$ cat config.mk
export PLATFORM = ihp-sg13g2
export DESIGN_NAME = axil_cfg_arbiter_flat
export DESIGN_NICKNAME = d
export VERILOG_FILES = /design/src/rtl/axil_cfg_arbiter_if.sv /design/src/rtl/axil_cfg_arbiter.sv /design/src/flat_wrapper.sv
export SDC_FILE = /design/constraint.sdc
export NUM_CORES = 1
export LEC_CHECK = 0
export ABC_AREA = 1
export BUFFER_PORTS_ARGS = -buffer_cell sg13g2_buf_2
export CAP_MARGIN = 20
export CORE_MARGIN = 20
export CORE_UTILIZATION = 30
export CTS_CLUSTER_DIAMETER = 120
export DETAILED_ROUTE_END_ITERATION = 8
export GPL_TIMING_DRIVEN = 0
export MAX_ROUTING_LAYER = Metal4
export PLACE_DENSITY = 0.79
export REMOVE_ABC_BUFFERS = 1
export SLEW_MARGIN = 0
export SYNTH_ARGS = -nofsm -noshare
export SYNTH_HDL_FRONTEND = slang
export SYNTH_SLANG_ARGS = --single-unit
$ cat constraint.sdc
create_clock -name clk -period 1.9 [get_ports clk]
set_input_delay 0.38 -clock clk [delete_from_list [all_inputs] [get_ports clk]]
set_output_delay 0.38 -clock clk [all_outputs]
set_load 0.1 [all_outputs]
$ cat src/rtl/axil_cfg_arbiter_if.sv
// AXI-Lite bundle carrying N_PORT independent channels side by side.
// The arbiter uses an N_MST-wide bundle upstream and a 1-wide bundle downstream.
interface axil_cfg_arbiter_if #(
  parameter int N_PORT     = 2,
  parameter int ADDR_WIDTH = 32,
  parameter int DATA_WIDTH = 32
);
  logic [N_PORT-1:0]                     awvalid, awready;
  logic [N_PORT-1:0][ADDR_WIDTH-1:0]     awaddr;
  logic [N_PORT-1:0]                     wvalid, wready;
  logic [N_PORT-1:0][DATA_WIDTH-1:0]     wdata;
  logic [N_PORT-1:0][DATA_WIDTH/8-1:0]   wstrb;
  logic [N_PORT-1:0]                     bvalid, bready;
  logic [N_PORT-1:0][1:0]                bresp;
  logic [N_PORT-1:0]                     arvalid, arready;
  logic [N_PORT-1:0][ADDR_WIDTH-1:0]     araddr;
  logic [N_PORT-1:0]                     rvalid, rready;
  logic [N_PORT-1:0][DATA_WIDTH-1:0]     rdata;
  logic [N_PORT-1:0][1:0]                rresp;

  modport master (
    output awvalid, awaddr, wvalid, wdata, wstrb, bready, arvalid, araddr, rready,
    input  awready, wready, bvalid, bresp, arready, rvalid, rdata, rresp
  );

  modport slave (
    input  awvalid, awaddr, wvalid, wdata, wstrb, bready, arvalid, araddr, rready,
    output awready, wready, bvalid, bresp, arready, rvalid, rdata, rresp
  );
endinterface

$ cat src/rtl/axil_cfg_arbiter.sv
// Round-robin arbiter sharing one downstream AXI-Lite port between N_MST
// requesters. Read and write channels arbitrate independently, one
// outstanding transaction each.

// Per-requester return path: forwards downstream readies/responses only while
// this requester owns the relevant phase, zero otherwise.
module axil_cfg_arb_lane #(
  parameter int DATA_WIDTH = 32
) (
  input  logic                  aw_sel,
  input  logic                  w_sel,
  input  logic                  b_sel,
  input  logic                  ar_sel,
  input  logic                  r_sel,
  input  logic                  ds_awready,
  input  logic                  ds_wready,
  input  logic                  ds_bvalid,
  input  logic [1:0]            ds_bresp,
  input  logic                  ds_arready,
  input  logic                  ds_rvalid,
  input  logic [DATA_WIDTH-1:0] ds_rdata,
  input  logic [1:0]            ds_rresp,
  output logic                  awready,
  output logic                  wready,
  output logic                  bvalid,
  output logic [1:0]            bresp,
  output logic                  arready,
  output logic                  rvalid,
  output logic [DATA_WIDTH-1:0] rdata,
  output logic [1:0]            rresp
);
  assign awready = aw_sel & ds_awready;
  assign wready  = w_sel & ds_wready;
  assign bvalid  = b_sel & ds_bvalid;
  assign bresp   = b_sel ? ds_bresp : 2'b00;
  assign arready = ar_sel & ds_arready;
  assign rvalid  = r_sel & ds_rvalid;
  assign rdata   = r_sel ? ds_rdata : '0;
  assign rresp   = r_sel ? ds_rresp : 2'b00;
endmodule

module axil_cfg_arbiter #(
  parameter int N_MST      = 2,
  parameter int ADDR_WIDTH = 32,
  parameter int DATA_WIDTH = 32
) (
  input  logic                       clk,
  input  logic                       rst,
  axil_cfg_arbiter_if.slave          s,
  axil_cfg_arbiter_if.master         m,
  output logic                       wr_busy,
  output logic                       rd_busy,
  output logic [$clog2(N_MST)-1:0]   wr_gnt,
  output logic [$clog2(N_MST)-1:0]   rd_gnt
);
  localparam int GW = $clog2(N_MST);

  typedef enum logic [1:0] {W_IDLE, W_ADDR, W_RESP} wr_state_t;
  typedef enum logic [1:0] {R_IDLE, R_ADDR, R_DATA} rd_state_t;

  // First requester at or after ptr, wrapping modulo N_MST.
  function automatic logic [GW-1:0] rr_pick(input logic [N_MST-1:0] req,
                                            input logic [GW-1:0]    ptr);
    int j;
    rr_pick = ptr;
    for (int k = N_MST - 1; k >= 0; k--) begin
      j = (int'(ptr) + k) % N_MST;
      if (req[j]) rr_pick = GW'(j);
    end
  endfunction

  function automatic logic [GW-1:0] rr_next(input logic [GW-1:0] g);
    rr_next = GW'((int'(g) + 1) % N_MST);
  endfunction

  // ---------------- write channel ----------------
  wr_state_t        wr_state, wr_state_n;
  logic [GW-1:0]    wr_ptr, wr_ptr_n, wr_gnt_n;
  logic             aw_done, aw_done_n, w_done, w_done_n;
  logic [N_MST-1:0] wr_req;

  // AW without W is not a request: both must be offered together.
  assign wr_req = s.awvalid & s.wvalid;

  // Write state, grant, round-robin pointer and per-channel done flags.
  always_ff @(posedge clk or posedge rst) begin
    if (rst) begin
      wr_state <= W_IDLE;
      wr_ptr   <= '0;
      wr_gnt   <= '0;
      aw_done  <= 1'b0;
      w_done   <= 1'b0;
    end else begin
      wr_state <= wr_state_n;
      wr_ptr   <= wr_ptr_n;
      wr_gnt   <= wr_gnt_n;
      aw_done  <= aw_done_n;
      w_done   <= w_done_n;
    end
  end

  // Write next-state and downstream valid/ready generation.
  always_comb begin
    wr_state_n = wr_state;
    wr_ptr_n   = wr_ptr;
    wr_gnt_n   = wr_gnt;
    aw_done_n  = aw_done;
    w_done_n   = w_done;
    m.awvalid  = '0;
    m.wvalid   = '0;
    m.bready   = '0;
    case (wr_state)
      W_IDLE: begin
        if (|wr_req) begin
          wr_gnt_n   = rr_pick(wr_req, wr_ptr);
          aw_done_n  = 1'b0;
          w_done_n   = 1'b0;
          wr_state_n = W_ADDR;
        end
      end
      W_ADDR: begin
        m.awvalid[0] = !aw_done;
        m.wvalid[0]  = !w_done;
        aw_done_n    = aw_done | m.awready[0];
        w_done_n     = w_done | m.wready[0];
        if (aw_done_n && w_done_n) wr_state_n = W_RESP;
      end
      W_RESP: begin
        m.bready[0] = s.bready[wr_gnt];
        if (m.bvalid[0] && s.bready[wr_gnt]) begin
          wr_ptr_n   = rr_next(wr_gnt);
          wr_state_n = W_IDLE;
        end
      end
      default: wr_state_n = W_IDLE;
    endcase
  end

  logic [ADDR_WIDTH-1:0]   awaddr_mux;
  logic [DATA_WIDTH-1:0]   wdata_mux;
  logic [DATA_WIDTH/8-1:0] wstrb_mux;
  assign awaddr_mux  = s.awaddr[wr_gnt];
  assign wdata_mux   = s.wdata[wr_gnt];
  assign wstrb_mux   = s.wstrb[wr_gnt];
  assign m.awaddr[0] = awaddr_mux;
  assign m.wdata[0]  = wdata_mux;
  assign m.wstrb[0]  = wstrb_mux;
  assign wr_busy     = (wr_state != W_IDLE);

  // ---------------- read channel ----------------
  rd_state_t     rd_state, rd_state_n;
  logic [GW-1:0] rd_ptr, rd_ptr_n, rd_gnt_n;

  // Read state, grant and round-robin pointer.
  always_ff @(posedge clk or posedge rst) begin
    if (rst) begin
      rd_state <= R_IDLE;
      rd_ptr   <= '0;
      rd_gnt   <= '0;
    end else begin
      rd_state <= rd_state_n;
      rd_ptr   <= rd_ptr_n;
      rd_gnt   <= rd_gnt_n;
    end
  end

  // Read next-state and downstream valid/ready generation.
  always_comb begin
    rd_state_n = rd_state;
    rd_ptr_n   = rd_ptr;
    rd_gnt_n   = rd_gnt;
    m.arvalid  = '0;
    m.rready   = '0;
    case (rd_state)
      R_IDLE: begin
        if (|s.arvalid) begin
          rd_gnt_n   = rr_pick(s.arvalid, rd_ptr);
          rd_state_n = R_ADDR;
        end
      end
      R_ADDR: begin
        m.arvalid[0] = 1'b1;
        if (m.arready[0]) rd_state_n = R_DATA;
      end
      R_DATA: begin
        m.rready[0] = s.rready[rd_gnt];
        if (m.rvalid[0] && s.rready[rd_gnt]) begin
          rd_ptr_n   = rr_next(rd_gnt);
          rd_state_n = R_IDLE;
        end
      end
      default: rd_state_n = R_IDLE;
    endcase
  end

  logic [ADDR_WIDTH-1:0] araddr_mux;
  assign araddr_mux  = s.araddr[rd_gnt];
  assign m.araddr[0] = araddr_mux;
  assign rd_busy     = (rd_state != R_IDLE);

  // ---------------- per-requester return paths ----------------
  logic [N_MST-1:0]                 l_awready, l_wready, l_bvalid, l_arready, l_rvalid;
  logic [N_MST-1:0][1:0]            l_bresp, l_rresp;
  logic [N_MST-1:0][DATA_WIDTH-1:0] l_rdata;

  for (genvar i = 0; i < N_MST; i++) begin : g_lane
    logic wsel, rsel;
    assign wsel = (wr_gnt == GW'(i));
    assign rsel = (rd_gnt == GW'(i));
    axil_cfg_arb_lane #(.DATA_WIDTH(DATA_WIDTH)) u_lane (
      .aw_sel     (wsel && wr_state == W_ADDR && !aw_done),
      .w_sel      (wsel && wr_state == W_ADDR && !w_done),
      .b_sel      (wsel && wr_state == W_RESP),
      .ar_sel     (rsel && rd_state == R_ADDR),
      .r_sel      (rsel && rd_state == R_DATA),
      .ds_awready (m.awready[0]),
      .ds_wready  (m.wready[0]),
      .ds_bvalid  (m.bvalid[0]),
      .ds_bresp   (m.bresp[0]),
      .ds_arready (m.arready[0]),
      .ds_rvalid  (m.rvalid[0]),
      .ds_rdata   (m.rdata[0]),
      .ds_rresp   (m.rresp[0]),
      .awready    (l_awready[i]),
      .wready     (l_wready[i]),
      .bvalid     (l_bvalid[i]),
      .bresp      (l_bresp[i]),
      .arready    (l_arready[i]),
      .rvalid     (l_rvalid[i]),
      .rdata      (l_rdata[i]),
      .rresp      (l_rresp[i])
    );
  end

  assign s.awready = l_awready;
  assign s.wready  = l_wready;
  assign s.bvalid  = l_bvalid;
  assign s.bresp   = l_bresp;
  assign s.arready = l_arready;
  assign s.rvalid  = l_rvalid;
  assign s.rdata   = l_rdata;
  assign s.rresp   = l_rresp;
endmodule

$ cat src/flat_wrapper.sv
// flat-port wrapper written by rule: the top's interface ports become plain ports
module axil_cfg_arbiter_flat 
#(
  parameter int N_MST      = 2,
  parameter int ADDR_WIDTH = 32,
  parameter int DATA_WIDTH = 32
)
  (clk, rst, wr_busy, rd_busy, wr_gnt, rd_gnt, s_awvalid, s_awaddr, s_wvalid, s_wdata, s_wstrb, s_bready, s_arvalid, s_araddr, s_rready, s_awready, s_wready, s_bvalid, s_bresp, s_arready, s_rvalid, s_rdata, s_rresp, m_awvalid, m_awaddr, m_wvalid, m_wdata, m_wstrb, m_bready, m_arvalid, m_araddr, m_rready, m_awready, m_wready, m_bvalid, m_bresp, m_arready, m_rvalid, m_rdata, m_rresp);
  axil_cfg_arbiter_if #(.N_PORT(2), .ADDR_WIDTH(ADDR_WIDTH), .DATA_WIDTH(DATA_WIDTH)) s_i ();
  axil_cfg_arbiter_if #(.N_PORT(1), .ADDR_WIDTH(ADDR_WIDTH), .DATA_WIDTH(DATA_WIDTH)) m_i ();
  input  logic clk;
  input  logic rst;
  output logic wr_busy;
  output logic rd_busy;
  output logic [$clog2(N_MST)-1:0] wr_gnt;
  output logic [$clog2(N_MST)-1:0] rd_gnt;
  input wire logic [$bits(s_i.awvalid)-1:0] s_awvalid;
  input wire logic [$bits(s_i.awaddr)-1:0] s_awaddr;
  input wire logic [$bits(s_i.wvalid)-1:0] s_wvalid;
  input wire logic [$bits(s_i.wdata)-1:0] s_wdata;
  input wire logic [$bits(s_i.wstrb)-1:0] s_wstrb;
  input wire logic [$bits(s_i.bready)-1:0] s_bready;
  input wire logic [$bits(s_i.arvalid)-1:0] s_arvalid;
  input wire logic [$bits(s_i.araddr)-1:0] s_araddr;
  input wire logic [$bits(s_i.rready)-1:0] s_rready;
  output wire logic [$bits(s_i.awready)-1:0] s_awready;
  output wire logic [$bits(s_i.wready)-1:0] s_wready;
  output wire logic [$bits(s_i.bvalid)-1:0] s_bvalid;
  output wire logic [$bits(s_i.bresp)-1:0] s_bresp;
  output wire logic [$bits(s_i.arready)-1:0] s_arready;
  output wire logic [$bits(s_i.rvalid)-1:0] s_rvalid;
  output wire logic [$bits(s_i.rdata)-1:0] s_rdata;
  output wire logic [$bits(s_i.rresp)-1:0] s_rresp;
  output wire logic [$bits(m_i.awvalid)-1:0] m_awvalid;
  output wire logic [$bits(m_i.awaddr)-1:0] m_awaddr;
  output wire logic [$bits(m_i.wvalid)-1:0] m_wvalid;
  output wire logic [$bits(m_i.wdata)-1:0] m_wdata;
  output wire logic [$bits(m_i.wstrb)-1:0] m_wstrb;
  output wire logic [$bits(m_i.bready)-1:0] m_bready;
  output wire logic [$bits(m_i.arvalid)-1:0] m_arvalid;
  output wire logic [$bits(m_i.araddr)-1:0] m_araddr;
  output wire logic [$bits(m_i.rready)-1:0] m_rready;
  input wire logic [$bits(m_i.awready)-1:0] m_awready;
  input wire logic [$bits(m_i.wready)-1:0] m_wready;
  input wire logic [$bits(m_i.bvalid)-1:0] m_bvalid;
  input wire logic [$bits(m_i.bresp)-1:0] m_bresp;
  input wire logic [$bits(m_i.arready)-1:0] m_arready;
  input wire logic [$bits(m_i.rvalid)-1:0] m_rvalid;
  input wire logic [$bits(m_i.rdata)-1:0] m_rdata;
  input wire logic [$bits(m_i.rresp)-1:0] m_rresp;
  assign s_i.awvalid = s_awvalid;
  assign s_i.awaddr = s_awaddr;
  assign s_i.wvalid = s_wvalid;
  assign s_i.wdata = s_wdata;
  assign s_i.wstrb = s_wstrb;
  assign s_i.bready = s_bready;
  assign s_i.arvalid = s_arvalid;
  assign s_i.araddr = s_araddr;
  assign s_i.rready = s_rready;
  assign s_awready = s_i.awready;
  assign s_wready = s_i.wready;
  assign s_bvalid = s_i.bvalid;
  assign s_bresp = s_i.bresp;
  assign s_arready = s_i.arready;
  assign s_rvalid = s_i.rvalid;
  assign s_rdata = s_i.rdata;
  assign s_rresp = s_i.rresp;
  assign m_awvalid = m_i.awvalid;
  assign m_awaddr = m_i.awaddr;
  assign m_wvalid = m_i.wvalid;
  assign m_wdata = m_i.wdata;
  assign m_wstrb = m_i.wstrb;
  assign m_bready = m_i.bready;
  assign m_arvalid = m_i.arvalid;
  assign m_araddr = m_i.araddr;
  assign m_rready = m_i.rready;
  assign m_i.awready = m_awready;
  assign m_i.wready = m_wready;
  assign m_i.bvalid = m_bvalid;
  assign m_i.bresp = m_bresp;
  assign m_i.arready = m_arready;
  assign m_i.rvalid = m_rvalid;
  assign m_i.rdata = m_rdata;
  assign m_i.rresp = m_rresp;
  axil_cfg_arbiter #(.N_MST(N_MST), .ADDR_WIDTH(ADDR_WIDTH), .DATA_WIDTH(DATA_WIDTH)) u_core (.clk(clk), .rst(rst), .s(s_i), .m(m_i), .wr_busy(wr_busy), .rd_busy(rd_busy), .wr_gnt(wr_gnt), .rd_gnt(rd_gnt));
endmodule
$ cat ihp-sg13g2_excerpts/config.mk
# Excerpt of ihp-sg13g2/config.mk
# A value set with ?= is a default, which the design's own settings replace.
export DONT_USE_CELLS += \
sg13g2_lgcp_1 \
sg13g2_sighold \
sg13g2_slgcp_1 \
sg13g2_dfrbp_2
export CORE_MARGIN ?= 17.5
export PLACE_DENSITY ?= 0.65
export MIN_ROUTING_LAYER    ?= Metal2
export MAX_ROUTING_LAYER    ?= Metal5
$ cat ihp-sg13g2_excerpts/tech.lef
# Excerpt of ihp-sg13g2/lef/sg13g2_tech.lef
LAYER Metal1
  TYPE ROUTING ;
  DIRECTION HORIZONTAL ;
  PITCH 0.42 ;
  WIDTH 0.16 ;
END Metal1
LAYER Metal2
  TYPE ROUTING ;
  DIRECTION VERTICAL ;
  PITCH 0.48 ;
  WIDTH 0.20 ;
END Metal2
LAYER Metal3
  TYPE ROUTING ;
  DIRECTION HORIZONTAL ;
  PITCH 0.42 ;
  WIDTH 0.20 ;
END Metal3
LAYER Metal4
  TYPE ROUTING ;
  DIRECTION VERTICAL ;
  PITCH 0.48 ;
  WIDTH 0.20 ;
END Metal4
LAYER Metal5
  TYPE ROUTING ;
  DIRECTION HORIZONTAL ;
  PITCH 0.42 ;
  WIDTH 0.20 ;
END Metal5
# Excerpt of ihp-sg13g2/lef/sg13g2_stdcell.lef
SITE CoreSite
  CLASS CORE ;
  SIZE 0.48 BY 3.78 ;
END CoreSite
$ cat ihp-sg13g2_excerpts/setRC.tcl
# Excerpt of ihp-sg13g2/setRC.tcl
# kohm/um and pF/um, for estimates until the routed wires are extracted.
set_layer_rc -layer Metal2 -resistance 2.53519E-03 -capacitance 1.69121E-04
set_layer_rc -layer Metal3 -resistance 1.54329E-03 -capacitance 1.82832E-04
set_layer_rc -layer Metal4 -resistance 6.31424E-04 -capacitance 1.66454E-04
set_layer_rc -layer Metal5 -resistance 6.84051E-04 -capacitance 8.57431E-05
set_wire_rc -signal -resistance 2.07259E-03 -capacitance 1.73072E-04
set_wire_rc -clock -resistance 2.48603E-03 -capacitance 1.44812E-04
$ cat ihp-sg13g2_excerpts/cells.lib
/* Excerpt of the cell library that the flow read, with its values unchanged. Cells: for some kinds
   of gate, the type with the most total area after synthesis. It also covers part of the worst
   setup path after synthesis. Some of that path's arcs have their delay table, in full. Other
   cells, attributes and tables are omitted. */
/* ihp-sg13g2/lib/sg13g2_stdcell_typ_1p20V_25C.lib */
library (sg13g2_stdcell_typ_1p20V_25C) {
  delay_model : table_lookup;
  capacitive_load_unit (1,pf);
  leakage_power_unit : "1pW";
  time_unit : "1ns";
  voltage_unit : "1V";
  nom_temperature : 25;
  nom_voltage : 1.2;
  operating_conditions (sg13g2_stdcell_typ_1p20V_25C) {
    process : 1;
    temperature : 25;
    voltage : 1.2;
  }
  lu_table_template (TIMING_DELAY_7x7ds1) {
    variable_1 : input_net_transition;
    variable_2 : total_output_net_capacitance;
  }
  cell (sg13g2_buf_1) {
    area : 7.2576;
    pin (X) {
      direction : "output";
      function : "A";
      timing () {
        related_pin : "A";
        timing_sense : positive_unate;
        timing_type : combinational;
        cell_rise (TIMING_DELAY_7x7ds1) {
          index_1 ("0.0186, 0.0966, 0.174, 0.3294, 0.6408, 1.263, 2.5074");
          index_2 ("0.001, 0.0234, 0.039, 0.0648, 0.108, 0.18, 0.3");
          values ( \
            "0.0497009, 0.115315, 0.158891, 0.230819, 0.350969, 0.551218, 0.884669", \
            "0.0829743, 0.149228, 0.192875, 0.26469, 0.385024, 0.585176, 0.91895", \
            "0.103788, 0.170779, 0.214343, 0.286279, 0.406452, 0.606907, 0.940268", \
            "0.132908, 0.202704, 0.246186, 0.317797, 0.437829, 0.63809, 0.971759", \
            "0.172056, 0.249008, 0.292117, 0.363637, 0.483223, 0.683356, 1.01661", \
            "0.224761, 0.315172, 0.358203, 0.429152, 0.5489, 0.747993, 1.08054", \
            "0.295565, 0.406667, 0.45348, 0.525325, 0.64542, 0.845755, 1.1786" \
          );
        }
      }
    }
    pin (A) {
      direction : "input";
      capacitance : 0.00226339;
    }
  }
  cell (sg13g2_dfrbpq_1) {
    area : 48.9888;
    cell_leakage_power : 510.516;
    pin (Q) {
      direction : "output";
      function : "IQ";
      timing () {
        related_pin : "CLK";
        timing_sense : non_unate;
        timing_type : rising_edge;
        cell_rise (TIMING_DELAY_7x7ds1) {
          index_1 ("0.0186, 0.0966, 0.174, 0.3294, 0.6408, 1.263, 2.5074");
          index_2 ("0.001, 0.0234, 0.039, 0.0648, 0.108, 0.18, 0.3");
          values ( \
            "0.156312, 0.221556, 0.264872, 0.336742, 0.456284, 0.655461, 0.98727", \
            "0.193883, 0.259702, 0.303134, 0.374646, 0.494267, 0.693571, 1.02603", \
            "0.219552, 0.28525, 0.328671, 0.400172, 0.519756, 0.718981, 1.05283", \
            "0.258003, 0.323679, 0.367198, 0.438686, 0.558207, 0.75734, 1.0894", \
            "0.313349, 0.378983, 0.422406, 0.494019, 0.613563, 0.812697, 1.14462", \
            "0.389671, 0.455303, 0.498808, 0.570266, 0.689911, 0.889149, 1.22102", \
            "0.492522, 0.55849, 0.601935, 0.673454, 0.793027, 0.992345, 1.32417" \
          );
        }
      }
    }
    pin (CLK) {
      direction : "input";
      capacitance : 0.00276968;
    }
    pin (D) {
      direction : "input";
      capacitance : 0.00141962;
    }
    pin (RESET_B) {
      direction : "input";
      capacitance : 0.00508666;
    }
    ff (IQ,IQN) {
      clear : "RESET_B'";
      clocked_on : "CLK";
      next_state : "D";
    }
  }
  cell (sg13g2_inv_1) {
    area : 5.4432;
    cell_leakage_power : 63.0032;
    pin (Y) {
      direction : "output";
      function : "!(A)";
    }
    pin (A) {
      direction : "input";
      capacitance : 0.00286745;
    }
  }
  cell (sg13g2_mux2_1) {
    area : 18.144;
    cell_leakage_power : 246.339;
    pin (X) {
      direction : "output";
      function : "(!S*A0)+(S*A1)";
    }
    pin (A0) {
      direction : "input";
      capacitance : 0.00278055;
    }
    pin (A1) {
      direction : "input";
      capacitance : 0.00288461;
    }
    pin (S) {
      direction : "input";
      capacitance : 0.00505031;
    }
  }
  cell (sg13g2_nand2_1) {
    area : 7.2576;
    cell_leakage_power : 81.2456;
    pin (Y) {
      direction : "output";
      function : "!(A*B)";
    }
    pin (A) {
      direction : "input";
      capacitance : 0.00288593;
    }
    pin (B) {
      direction : "input";
      capacitance : 0.00297812;
    }
  }
  cell (sg13g2_nor2_1) {
    area : 7.2576;
    cell_leakage_power : 82.9235;
    pin (Y) {
      direction : "output";
      function : "!(A+B)";
      timing () {
        related_pin : "B";
        timing_sense : negative_unate;
        timing_type : combinational;
        cell_rise (TIMING_DELAY_7x7ds1) {
          index_1 ("0.0186, 0.0966, 0.174, 0.3294, 0.6408, 1.263, 2.5074");
          index_2 ("0.001, 0.0234, 0.039, 0.0648, 0.108, 0.18, 0.3");
          values ( \
            "0.0354437, 0.167884, 0.257977, 0.406183, 0.654438, 1.06774, 1.75696", \
            "0.0583183, 0.203188, 0.293381, 0.442158, 0.690831, 1.10461, 1.79402", \
            "0.0706742, 0.236449, 0.327929, 0.476635, 0.725244, 1.14, 1.82824", \
            "0.0875366, 0.294866, 0.395804, 0.54924, 0.798443, 1.21217, 1.90141", \
            "0.110238, 0.382659, 0.507416, 0.682432, 0.944948, 1.36212, 2.05097", \
            "0.139966, 0.503209, 0.664244, 0.885028, 1.19355, 1.64636, 2.34522", \
            "0.178398, 0.659607, 0.878351, 1.16965, 1.5666, 2.11326, 2.89652" \
          );
        }
      }
    }
    pin (A) {
      direction : "input";
      capacitance : 0.00304068;
    }
    pin (B) {
      direction : "input";
      capacitance : 0.00291906;
    }
  }
}
; ---- Cells and area after synthesis, for the excerpt's cell types
[synth_cells_by_type]
columns = lib_cell, count, total_area_um2
row1 = mux2_1, 100, 1814.4
row2 = dfrbpq_1, 10, 489.9
row3 = nor2_1, 56, 406.4
row4 = inv_1, 49, 266.7
row5 = nand2_1, 31, 225.0
row6 = buf_1, 10, 72.6
row7 = types not in the excerpt (14), 79, 1005.2
row8 = total, 335, 4280.2

; ---- Worst setup path after synthesis, arc by arc
; OpenSTA, ideal clock, no wires.
[synth_launch]
path_kind = register to output
launch_clk_at_ns = 0.0000
[synth_path_arcs]
columns = lib_cell, arc, edge_in_out, input_slew_ns, fanout, load_cap_pF, arc_delay_ns, t_out_ns
row1 = dfrbpq_1, CLK to Q, rise to rise, 0.0000, 2, 0.0087, 0.1697, 0.1697
row2 = inv_1, A to Y, rise to fall, 0.0466, 3, 0.0085, 0.0477, 0.2174
row3 = nor2_1, B to Y, fall to rise, 0.0373, 3, 0.1061, 0.6521, 0.8694
row4 = nand2_1, A to Y, rise to fall, 0.8710, 3, 0.0088, 0.2126, 1.0821
row5 = nor2_1, B to Y, fall to rise, 0.1807, 1, 0.0023, 0.0811, 1.1631
row6 = buf_1, A to X, rise to rise, 0.0669, 1, 0.1000, 0.3498, 1.5129
[synth_capture]
arrival_time_ns = 1.5129
t_required_ns = 1.5200
slack_ns = 0.0071

==> results summary <==
The maximum level of the CTS H-tree came out at 1. The clock drives 10 sinks. The count of nets left with antenna violations after detail routing is 0. The maximum achievable frequency came out at 0.568 GHz. The via count of the first global-routing pass is 3,723. Counting cells, the worst reg-to-reg path comes to 8. The Metal4 demand-to-capacity share in global routing is 0.00605.

The startpoint-to-endpoint class of the critical path is reg2out. The number of max-fanout violations in the final report came to 0. The synthesis-to-layout area growth is 89.7%.

The net switching fraction of the power came out at 0.702. The worst setup path startpoint is u_core.wr_gnt$_DFFE_PP0P_. The initial utilization of the core area, before any placement, comes to 0.317. The max-slew violation count is 0. The data arrival at the endpoint of the critical path is 1.38 ns.

The share of layout cells above drive strength 1 is 0.623. The analysis attributes to net switching a power of 4.23 mW. Hold repair after CTS inserted 0 buffers. The total chip power is 6.02 mW. The maximum number of pins on one net before global-route repair came out at 9. The startpoint identified for the worst register-to-register timing path is u_core.wr_gnt$_DFFE_PP0P_.

The Metal2 layer usage reported by global route is 0.299. The xor/xnor share of the synthesized area came out at 0. The min-delay analysis places its worst path in the category reg2reg. The peak-usage layer in the global routing report is Metal2. From bottom edge to top edge, the die measures 159 um. TritonCTS built the clock tree. The area share of the largest cell type after synthesis is 0.424. The number of clock buffers inserted by TritonCTS is 3. The remaining routing DRC violations came out at 0. The die outline area is 25,400 um2. The clock period minus worst slack is 1.76 ns. The cell leakage power came out at 407 nW. The post-synthesis register bit count came out at 10. The post-synth design cell area came out at 4280 um2. Of the post-synthesis cell area, the part taken by muxes is 0.424.

The clock-pin slew on the worst setup and hold paths is 0.04 ns. The number of distinct library cells after synthesis is 20. The peak fanout along the critical path is 8. The number of antenna violations at the first check in global routing is 0. Internal power comes to 1.80 mW. The average size of a mapped cell came out at 12.8 um2.

The first detailed-routing pass took 4 iterations. The floorplan step defined a core boundary enclosing 13,500 um2. The number of cells on the worst hold path is 2. The post-layout net count is 1,035. The ratio of total power to cell area came out at 742 nW/um2. The part of the Yosys area used for sequential elements came out at 0.114. The data required time of the critical path is 1.52 ns. Input and output buffers added on the ports amount to 443. Yosys attributes the largest share of cell area to sg13g2_mux2_1 (42%), sg13g2_dfrbpq_1 (11%), sg13g2_nor2_1 (9.5%), sg13g2_nor2_2 (8.4%), sg13g2_inv_1 (6.2%).

The total overflow left after global routing is 0. The source of the worst hold timing path is u_core.rd_ptr$_DFFE_PP0P_. The total track usage came out at 0.178. The number of diodes is 0. The final route contains 3,839 vias. The fraction of power consumed by combinational cells is 0.905. Of the total synthesized cell area, the portion taken by AND, OR, NAND and NOR gates is 0.259. Of the total power, the clock network draws 0.017. The placed wire-length estimate after detailed placement is 24.4 mm.

The run finished with clean final reports. The gate count after technology mapping is 335. The cell accounting for the most synthesized area is sg13g2_mux2_1. The setup slack after placement came out at -0.148 ns. The proportion of power drawn by flip-flops and latches came out at 0.078. The worst path setup slack after routing is 0.140 ns. By area, the combinational part of the netlist is dominated by multiplexers. The count of pins on the block boundary is 444. The placement row count came out at 30. Setup violations remaining at the end of the flow were counted as 0. The number of design-rule violations left by the first detailed-router iteration is 216. The first-pass GRT wire length came out at 34.5 mm. The insertion delay of the later-clocked pin in the worst-skew pair came out at 0.16 ns. The wire length per cell came out at 33.2 um. For the final database, setup skew stands at 0.00139 ns. The overall routed net length is 25.9 mm. The worst setup path is captured at an output port.

The buffer type at the clock tree root is sg13g2_buf_4. The tapcell count is 0. The die is 159 um wide.

Measured against its own limit, the worst slew margin works out to 0.903. The pin slew with the least headroom to its limit is 0.242 ns. The number of endpoints with negative hold slack in the final report came out at 0. The worst-case vdd ir drop is 10,700 uV. The longest clock path from root to sink contains 2 buffers.

Setup repair after global routing left no endpoint under its margin. In the layout the commonest cells are sg13g2_buf_2 (442), sg13g2_mux2_1 (100), sg13g2_nor2_1 (56). The most common cell after layout, fill and taps aside is sg13g2_buf_2. In the global route stage, Metal3 resource usage came out at 0.218. The post-route clock period utilization is 0.926.

The compound-gate portion of the synthesized area is 0.0233. The post-detailed-route via-to-cell ratio is 4.92. The worst setup path is launched from a flip-flop. At the end of routability-driven placement, the weighted congestion stood at 1.04.

The number of maximum-capacitance violations came out at 0. The Yosys warning count is 1.
cells by family (layout without fill, tap and decap cells):
family / Yosys count / in the layout
buffers and inverters: 82 / 527
AO/OA/AOI/OAI: 11 / 11
AND/OR/NAND/NOR: 132 / 132
multiplexers: 100 / 100
flip-flops: 10 / 10
synth_stat cells:
cell / count
sg13g2_a21oi_1: 3
sg13g2_buf_1: 10
sg13g2_buf_16: 3
sg13g2_buf_2: 4
sg13g2_buf_4: 8
sg13g2_buf_8: 4
sg13g2_dfrbpq_1: 10
sg13g2_inv_1: 49
sg13g2_inv_2: 1
sg13g2_inv_4: 2
sg13g2_inv_8: 1
sg13g2_mux2_1: 100
sg13g2_nand2_1: 31
sg13g2_nand2b_1: 2
sg13g2_nand3_1: 5
sg13g2_nor2_1: 56
sg13g2_nor2_2: 33
sg13g2_nor2b_1: 1
sg13g2_nor4_1: 4
sg13g2_o21ai_1: 8
flip-flops by register name, indices dropped and copies added, names as in the netlist:
signal	count
u_core.wr_ptr	1
u_core.rd_ptr	1
u_core.rd_gnt	1
u_core.wr_gnt	1
u_core.rd_state	2
u_core.wr_state	2
u_core.w_done	1
u_core.aw_done	1
path summary, 6_finish.rpt:
| kind | to | slack [ns] |
|---|---|---|
| setup / recovery | m_awaddr[1] | 0.14 |
| hold / removal | u_core.rd_ptr$_DFFE_PP0P_ | 0.29 |
| setup reg to reg | u_core.wr_state[1]$_DFFE_PP0P_ | 0.83 |
| hold reg to reg | u_core.rd_ptr$_DFFE_PP0P_ | 0.29 |
| max in group asynchronous | u_core.aw_done$_DFFE_PP0P_ | 1.13 |
| min in group asynchronous | u_core.wr_state[0]$_DFFE_PP0P_ | 0.47 |
layout make-up:
cell class | count | area [um2]
fill | 766 | 5380
timing repair buffer | 471 | 4250
multi-input combinational | 243 | 3020
sequential | 10 | 490
inverter | 53 | 314
clock buffer | 3 | 43.5
power groups by stage:
stage | sequential (mW) | clock [mW] | combinational, mW
detailed placement | 0.475 | 0 | 5.44
CTS | 0.471 | 0.103 | 5.46
floorplan | 0.708 | 0 | 4.25
global route | 0.477 | 0.112 | 5.62
finish | 0.471 | 0.100 | 5.45
global placement | 0.687 | 0 | 5.29
metal layers:
metal / wire, um / vias to the layer above
Metal1: - / 1960
Metal3: 12700 / 114
Metal5: 0 / -
Metal2: 12300 / 1765
Metal4: 840 / 0
repair_timing:
action                     CTS  global route
setup endpoints to repair   31             0
gates resized for setup      7             0
setup buffers                0             0
critical path: stages (launching register included):
cell,delay [ns]
sg13g2_dfrbpq_1,0.19
sg13g2_buf_1,0.13
sg13g2_buf_1,0.21
sg13g2_buf_1,0.25
sg13g2_mux2_1,0.23
sg13g2_buf_2,0.20
per-stage QoR:
stage          instance area, um2  instances  TNS, ns   util  hold slack, ns
2_1_floorplan                3820        306   -97.64      -           0.266
3_3_place_gp                 7840        749   -59.49  0.581           0.279
3_5_place_dp                 8050        778    -1.04  0.597           0.278
4_1_cts                      8120        780        0  0.601           0.291
5_1_grt                      8120        780        0  0.601           0.303
6_report                     8120        780        0  0.601           0.287
Power figures use the tool's default switching activity.
